--- src/rtl/tile_pkg.sv ---
// Shared tile definitions for the row generator and the input checker.
package tile_pkg;

  typedef logic [2:0] tile_t;

  // Tile codes: one lane per key, 101-111 are never produced.
  localparam tile_t TILE_EMPTY = 3'b000;
  localparam tile_t TILE_K3    = 3'b001;
  localparam tile_t TILE_K2    = 3'b010;
  localparam tile_t TILE_K1    = 3'b011;
  localparam tile_t TILE_K0    = 3'b100;

  // Scroll handshake states.
  typedef enum logic [1:0] {
    StIdle,
    StShift,
    StDone
  } shift_state_e;

  // Fibonacci taps 16, 14, 13, 11 expressed as bit positions 15, 13, 12, 10.
  localparam logic [15:0] LFSR_TAP_MASK = 16'hB400;

  // One left shift with the XOR of the tapped bits entering at bit 0.
  function automatic logic [15:0] lfsr_next(logic [15:0] v);
    return {v[14:0], ^(v & LFSR_TAP_MASK)};
  endfunction

  // Map two random bits to a lane 1..4, rotating by one lane when it would
  // repeat the lane currently on top of the board.
  function automatic tile_t pick_lane(logic [1:0] bits, tile_t top);
    tile_t lane;
    lane = tile_t'({1'b0, bits}) + 3'd1;
    if (lane == top) begin
      lane = tile_t'({1'b0, bits + 2'd1}) + 3'd1;
    end
    return lane;
  endfunction

endpackage

--- src/rtl/lfsr16.sv ---
// 16-bit Fibonacci LFSR advanced one step per request; a zero seed becomes 1
// so the register can never lock up at zero.
module lfsr16
  import tile_pkg::*;
(
  input  logic        clock,
  input  logic        reset,
  input  logic        step,
  input  logic [15:0] seed,
  output logic [15:0] value
);

  logic [15:0] seed_fixed;
  logic [15:0] value_q;
  logic [15:0] value_d;

  // Substitute a legal seed for the all-zero lock-up state.
  always_comb begin
    seed_fixed = seed;
    if (seed == 16'h0000) begin
      seed_fixed = 16'h0001;
    end
  end

  // Next-state: advance only when stepped.
  always_comb begin
    value_d = value_q;
    if (step) begin
      value_d = lfsr_next(value_q);
    end
  end

  // State register with synchronous reset to the (fixed) seed.
  always_ff @(posedge clock) begin
    if (reset) begin
      value_q <= seed_fixed;
    end else begin
      value_q <= value_d;
    end
  end

  assign value = value_q;

endmodule

--- src/rtl/tile_row_gen.sv ---
// Scrolling tile board: on each go/done handshake every row moves down one
// slot, a fresh pseudo-random row enters at the top and an unplayed tile
// leaving the bottom row is reported as a miss.
module tile_row_gen
  import tile_pkg::*;
#(
  parameter int unsigned NUM_ROWS  = 7,
  parameter logic [15:0] SEED      = 16'hACE1,
  parameter int unsigned EMPTY_MOD = 4
) (
  input  logic                  clock,
  input  logic                  reset,
  input  logic                  shift_go,
  output logic                  shift_done,
  input  logic                  clear_bottom,
  output logic [3*NUM_ROWS-1:0] rows,
  output logic [2:0]            line_6,
  output logic                  missed
);

  localparam int unsigned CntW = (EMPTY_MOD > 1) ? $clog2(EMPTY_MOD) : 1;

  shift_state_e state_q, state_d;
  logic         do_shift;

  tile_t [NUM_ROWS-1:0] rows_q;
  logic                 missed_q;

  logic [CntW-1:0] cnt_q, cnt_d;
  logic            cnt_wrap;
  logic            force_empty;

  logic [15:0] lfsr_value;
  logic [13:0] lfsr_unused;
  tile_t       new_tile;

  lfsr16 u_lfsr (
    .clock (clock),
    .reset (reset),
    .step  (do_shift),
    .seed  (SEED),
    .value (lfsr_value)
  );

  // Only the low two bits pick a lane; the rest are LFSR-internal state.
  assign lfsr_unused = lfsr_value[15:2];

  // Handshake FSM: one scroll per rising request, done held until go drops.
  always_comb begin
    state_d    = state_q;
    do_shift   = 1'b0;
    shift_done = 1'b0;
    unique case (state_q)
      StIdle: begin
        if (shift_go) begin
          state_d = StShift;
        end
      end
      StShift: begin
        do_shift = 1'b1;
        state_d  = StDone;
      end
      StDone: begin
        // Gated by go so done falls together with the request.
        shift_done = shift_go;
        if (!shift_go) begin
          state_d = StIdle;
        end
      end
      default: begin
        state_d = StIdle;
      end
    endcase
  end

  // FSM state register.
  always_ff @(posedge clock) begin
    if (reset) begin
      state_q <= StIdle;
    end else begin
      state_q <= state_d;
    end
  end

  // Empty-row counter: the last slot of each EMPTY_MOD period is forced empty.
  always_comb begin
    cnt_wrap    = 1'b0;
    force_empty = 1'b0;
    cnt_d       = cnt_q;
    if (EMPTY_MOD != 0) begin
      cnt_wrap    = (32'(cnt_q) == EMPTY_MOD - 1);
      force_empty = cnt_wrap;
      if (do_shift) begin
        cnt_d = cnt_wrap ? '0 : cnt_q + CntW'(1);
      end
    end
  end

  // Empty-row counter register.
  always_ff @(posedge clock) begin
    if (reset) begin
      cnt_q <= '0;
    end else begin
      cnt_q <= cnt_d;
    end
  end

  // Tile entering row 0 on the next scroll.
  always_comb begin
    new_tile = TILE_EMPTY;
    if (!force_empty) begin
      new_tile = pick_lane(lfsr_value[1:0], rows_q[0]);
    end
  end

  // Board register: scroll beats clear; miss uses the pre-clear bottom row.
  always_ff @(posedge clock) begin
    if (reset) begin
      rows_q   <= '0;
      missed_q <= 1'b0;
    end else begin
      missed_q <= 1'b0;
      if (do_shift) begin
        rows_q   <= {rows_q[NUM_ROWS-2:0], new_tile};
        missed_q <= (rows_q[NUM_ROWS-1] != TILE_EMPTY);
      end else if (clear_bottom) begin
        rows_q[NUM_ROWS-1] <= TILE_EMPTY;
      end
    end
  end

  assign rows   = rows_q;
  assign line_6 = rows_q[NUM_ROWS-1];
  assign missed = missed_q;

endmodule

--- config.mk ---
export PLATFORM = ihp-sg13g2
export DESIGN_NAME = tile_row_gen
export DESIGN_NICKNAME = d
export VERILOG_FILES = /design/src/rtl/tile_pkg.sv /design/src/rtl/lfsr16.sv /design/src/rtl/tile_row_gen.sv
export SDC_FILE = /design/constraint.sdc
export NUM_CORES = 1
export LEC_CHECK = 0
export ABC_AREA = 1
export BUFFER_PORTS_ARGS = -buffer_cell sg13g2_buf_2
export CAP_MARGIN = 5
export CORE_MARGIN = 20
export CORE_UTILIZATION = 49
export DETAILED_ROUTE_END_ITERATION = 16
export GPL_TIMING_DRIVEN = 0
export PLACE_DENSITY = 0.72
export SLEW_MARGIN = 40
export SYNTH_ARGS = -nofsm -noshare
export SYNTH_HDL_FRONTEND = slang
export SYNTH_SLANG_ARGS = --single-unit
--- constraint.sdc ---
create_clock -name clock -period 2.53 [get_ports clock]
set_input_delay 0.3795 -clock clock [delete_from_list [all_inputs] [get_ports clock]]
set_output_delay 0.3795 -clock clock [all_outputs]
set_load 0.05 [all_outputs]
==> results of run 1 <==
[through the flow]
stage	hold WS, ns	setup slack, ns	instance area [um^2]
6_report	0.280	1.34	4180
5_1_grt	0.286	1.27	4180
4_1_cts	0.278	1.33	4180
3_5_place_dp	0.265	1.28	4020
3_3_place_gp	0.253	1.36	3940
2_1_floorplan	0.251	1.23	3680
[routing by layer]
| metal | GRT usage [%] | share of wire, % | vias up |
|---|---|---|---|
| Metal1 | - | - | 829 |
| Metal2 | 15.0 | 54 | 679 |
| Metal3 | 8.58 | 44 | 24 |
| Metal4 | 0 | 2.1 | 0 |
| Metal5 | 0 | 0 | - |
[Yosys cell counts]
cell,number
a21oi_1,34
a21oi_2,2
a22oi_1,4
buf_1,6
buf_2,8
dfrbpq_1,42
inv_1,22
inv_2,5
nand2_1,14
nand2_2,7
nand2b_1,1
nand3_1,5
nor2_1,8
nor2b_1,1
nor3_1,3
nor4_1,1
o21ai_1,30
tiehi,1
xnor2_1,4
[worst reg2reg max path: cells and delay by family, from the launching register on]
kind                   cells  stage delay, ns
AO/OA/AOI/OAI              1            0.12
buffers and inverters      5            0.63
flip-flops                 1            0.20
AND/OR/NAND/NOR            1            0.05
[power by group]
group | switching, mW | internal (mW) | total (mW)
clock | 0.152 | 0.138 | 0.290
combinational | 0.105 | 0.0447 | 0.150
sequential | 0.0181 | 0.934 | 0.952
total | 0.275 | 1.12 | 1.39
[flip-flops by register name, indices dropped and copies added (netlist names)]
register / flops
line_6: 3
rows: 18
cnt_q: 2
state_q: 2
u_lfsr.value: 16
missed: 1
[worst min path at each step]
stage	start	end	depth (start not counted)
after detailed placement	state_q[1]	state_q[0]	1
after global placement	state_q[1]	state_q[0]	1
final	state_q[1]	state_q[0]	1
after CTS	state_q[1]	state_q[0]	1
after global routing	state_q[1]	state_q[0]	1
after floorplan	state_q[1]	state_q[0]	1
[cell usage in the layout (no fill, tap or decap)]
master / synthesis / layout
nor4_1: 1 / 1
buf_4: 0 / 9
o21ai_1: 30 / 30
nor2b_1: 1 / 1
nand2_2: 7 / 7
nand2b_1: 1 / 1
nand2_1: 14 / 14
dfrbpq_1: 42 / 42
inv_2: 5 / 5
inv_1: 22 / 28
a21oi_2: 2 / 2
buf_1: 6 / 17
nor2_1: 8 / 8
xnor2_1: 4 / 4
buf_2: 8 / 36
a22oi_1: 4 / 4
nand3_1: 5 / 5
a21oi_1: 34 / 34
nor3_1: 3 / 3
tiehi: 1 / 42
[final cells by class]
cell class | count | area share (%)
buffer | 14 | 2.78
clock buffer | 9 | 3.13
clock inverter | 6 | 0.781
inverter | 27 | 3.73
multi-input combinational | 114 | 25.1
sequential | 42 | 49.2
tie | 42 | 7.29
timing repair buffer | 39 | 7.99
[cell families after synthesis]
group / share of synthesized area (%)
and+or+nand+nor: 9.97
AOI/OAI and AO/OA: 19.3
buffers and inverters: 8.04
xor gates and xnor gates: 1.71
other: 0.214
DFF: 60.8
==> metrics, run 1 <==
synthesized instance count=198; CTS buffer count=9; Final period util=46.9%; sequential share of the synthesized area=60.8%; Worst Hold Class=reg -> reg; Least-Margin Pin Slew=0.218 ns; Fill cells=roughly 350; Rows=21; routed wire length per instance=21.0 um; Pins Over Slew Limit=0; DR vias=1,532; initial antenna violation count=0; total chip power=1.39 mW; Die X=roughly 120 um; GRT overflow=0; reg-to-reg endpoint=rows[3]; Clk Latency, worst-skew pair=0.23 ns; leakage power=166 nW; flop-to-flop setup slack=1.39 ns; # clock sinks=42; cell taking the most area after synthesis=dfrbpq_1; antenna cells=0; I/O Pins=30; setup TNS=0 ns; CTS tree=done; Max stage delay cell, worst path=dfrbpq_1; Pwr per Cell Area=333 nW/um^2; yosys warns=1; crit path max fanout=2; reg2reg path depth=7; fin crit period=1.19 ns; Worst EP arrival=a little over 0.8 ns; Metal4 routed WL=127 um; Setup crit start=state_q[1]; max_slew headroom=91.3%; startpoint class of the critical path=flip-flop; Metal3 wire length=around 2700 um; final wirelength=a little over 6000 um; Critical Path Stages=3; synthesized area=3390 um^2; Reg area=2060 um^2; peak supply drop=2.57 mV; crit-path leading delay family=buffers and inverters; Critical Path Max Stage Delay=0.20 ns; Final ANT Viol Nets=0; GPL Wtd Cong=0.538; RR Startpoint=state_q[1]; clk buf depth=2; final net count=roughly 300; CP Capture Point=shift_done; starting density of the core=51.7%; Worst Setup End Kind=output pin; GRT Total Usage=~5.7%; vias per inst=5.23; die area=15,200 um^2; Max Freq=842 MHz; RSZ-0062 raised after global routing=false; CP Data Required Time=roughly 2.2 ns; final core occ=63.8%; Worst Path Buf+Inv=2; Finished Layout Cells=around 300; IO buf count=28; Clock Root Buffer=buf_4; max-cap violation count=0; DP HPWL=4700 um; placed cells=278; first drt pass iteration count=4; wl on Metal2=3310 um; top cells by area, synth=dfrbpq_1 61%, a21oi_1 9.1%, o21ai_1 8.0%; critical path type=reg -> out; final setup violation count=0; Synth top area share=60.8%; Die H=123 um; clock-pin transition on the worst setup and hold timing paths=0.04 ns; multi-input logic area=1050 um^2; max-fanout violation count=0; vias in the first global route=1,536; largest net degree at the start of global routing=9; Mapped Avg Cell Area=17.1 um^2; core footprint=6550 um^2; CP cell instances=inv_2 > nor3_1 > buf_2; post-synthesis register bit count=42; Clock Skew=0.00463 ns; drt initial violations=54; DRC Markers=0; Post-CTS Hold Buffers=0; first-pass GRT wire length=9620 um; Hold Fails Final Rpt=0; htree depth=3; Post-CTS Setup Repair Bufs=0; share of cells above drive strength 1=20.1%; Area Overhead vs Synth=23.5%; Tap Count=0; post-cts resize count=0; Yosys cell types=19; status=complete, no violations
Note: power is estimated with default switching activity, not from simulation.
==> run 2: changes to the inputs <==
Clock period 2.53 ns to 1.2 ns, I/O delays scaled along.
==> run 2 against run 1 <==
Compared with the run above:
- core utilization barely moved
- worst hold slack worse by 0.15 ns
- design area about the same
- wire length is 0.24% lower
- register-to-register slack worse by 1.3 ns
- die area did not move
- clock skew shrank 0.00070 ns
- critical path depth up 3
- first-iteration DRC count grew 24%
- setup slack got worse by 1.2 ns
- non-clock buffer count stayed put
- clock power is 110% higher
- critical endpoint is now line_6[1]
==> metrics, run 2 (synthesis gave the netlist of run 1 again) <==
routed wire length per instance=20.9 um; CP Data Required Time=1.30 ns; pre-CTS WS=~0.097 ns; Pwr per Cell Area=701 nW/um^2; initial antenna violation count=0; post-cts resize count=0; CP Capture Point=line_6[1]; first drt pass iteration count=4; startpoint class of the critical path=flip-flop; max_slew headroom=91.3%; Final ANT Viol Nets=0; drt initial violations=67; Hold Crit Start=shift_go; RR Startpoint=state_q[0]; Max Freq=939 MHz; Setup crit start=state_q[0]; reg-to-reg endpoint=line_6[1]; GRT Total Usage=5.69%; Clock Skew=0.00393 ns; max FFs per register=18; switching share of power=approximately 20%; largest net degree at the start of global routing=9; DR vias=1,519; Least-Margin Pin Slew=0.217 ns; Final period util=88.8%; most frequent cells in the layout=42 x dfrbpq_1, 42 x tiehi, 37 x buf_2, 34 x a21oi_1, 30 x o21ai_1; core footprint=6550 um^2; Post-CTS Hold Buffers=0; IO buf count=28; Worst Setup End Kind=flip-flop; logic gate share of total power=10.8%; Metal2 Resource Use GR=between 10% and 20%; final setup violation count=0; Post-CTS Setup Repair Bufs=0; final net count=about 290; reg2reg path depth=6; sequential power share=68.4%; share of cells above drive strength 1=20.5%; GRT overflow=0; GPL Wtd Cong=0.538; cell internal pwr=2.35 mW; DRC Markers=0; RSZ-0062 raised after global routing=false; Die X=123 um; max-fanout violation count=0; final wirelength=6120 um; starting density of the core=roughly half; crit path max fanout=8; Clock Root Buffer=buf_4; max-cap violation count=0; fin crit period=1.07 ns; Metal3 global-route usage=8.58%; Pins Over Slew Limit=0; CTS buffer count=9; htree depth=3; antenna cells=0; Clock power frac=20.8%; status=complete, no violations; Clk Latency, worst-skew pair=between 0.2 and 0.25 ns; grt Metal4 use=0%; clk buf depth=2; Fill cells=~350; setup TNS=0 ns; Area Overhead vs Synth=23.5%; leakage power=166 nW; I/O Pins=30; Worst EP arrival=1.17 ns; Hold Fails Final Rpt=0; vias per inst=about 5.2; clock-pin transition on the worst setup and hold timing paths=about 0.04 ns; die area=between 15,000 and 20,000 um^2; peak supply drop=5.43 mV; setup ws final=0.135 ns; DP HPWL=4700 um; # clock sinks=42; Rows=21; vias in the first global route=1,536; Die H=123 um; flop-to-flop setup slack=roughly 0.13 ns; critical path type=reg -> reg; Net Sw Power=about 580 uW; first-pass GRT wire length=9620 um; Worst Hold Class=in -> reg; Tap Count=0; CTS tree=done; busiest grt layer=Metal2
-- run 2: power groups by stage --
stage,Clock (mW),Combinational (mW),Sequential [mW]
4_1_cts,0.621,0.317,2.01
3_3_place_gp,0,0.300,2.03
3_5_place_dp,0,0.315,2.03
2_1_floorplan,0,0.160,2.09
5_1_grt,0.666,0.348,2.01
6_report,0.610,0.317,2.01
-- run 2: layout make-up --
| class | instances | area, um^2 | area share, % |
|---|---|---|---|
| flip-flops and latches | 42 | 2060 | 49.2 |
| plain buffers | 14 | 116 | 2.78 |
| multi-input cells | 114 | 1050 | 25.1 |
| inverters | 27 | 156 | 3.73 |
| tie cells | 42 | 305 | 7.29 |
| clock inverters | 6 | 32.7 | 0.781 |
| repair buffers | 39 | 336 | 8.03 |
| clock buffers | 9 | 131 | 3.12 |
-- run 2: critical path, cell delays in order, from the launching register on --
cell,delay (ns)
dfrbpq_1,0.21
nand2_2,0.09
inv_2,0.09
buf_2,0.13
buf_1,0.21
a22oi_1,0.13
nor2_1,0.07
-- run 2: metrics by stage --
| step | hold slack (ns) | std cells | total power [mW] | util, % | instance area [um^2] |
|---|---|---|---|---|---|
| after detailed placement | 0.265 | 278 | 2.34 | 61.3 | 4020 |
| after CTS | 0.115 | 293 | 2.94 | 63.8 | 4180 |
| after global placement | 0.253 | 267 | 2.33 | 60.1 | 3940 |
| after global routing | 0.104 | 293 | 3.02 | 63.8 | 4180 |
| final | 0.128 | 293 | 2.93 | 63.8 | 4180 |
| after floorplan | 0.251 | 239 | 2.25 | - | 3680 |
-- run 2: how the worst min path moves through the flow --
stage                            end  slack (ns)  cells past startpoint
after floorplan           state_q[0]        0.25                      1
after global placement    state_q[0]        0.25                      1
after detailed placement  state_q[0]        0.26                      1
after CTS                 state_q[0]        0.11                      3
after global routing      state_q[0]        0.10                      3
final                     state_q[0]        0.13                      3
-- run 2: per-layer routing --
metal   vias to the layer above  wire length, um  share of wire [%]
Metal1                      828                -                  -
Metal2                      662             3330                 54
Metal3                       29             2690                 44
Metal4                        0              111                1.8
Metal5                        -                0                  0
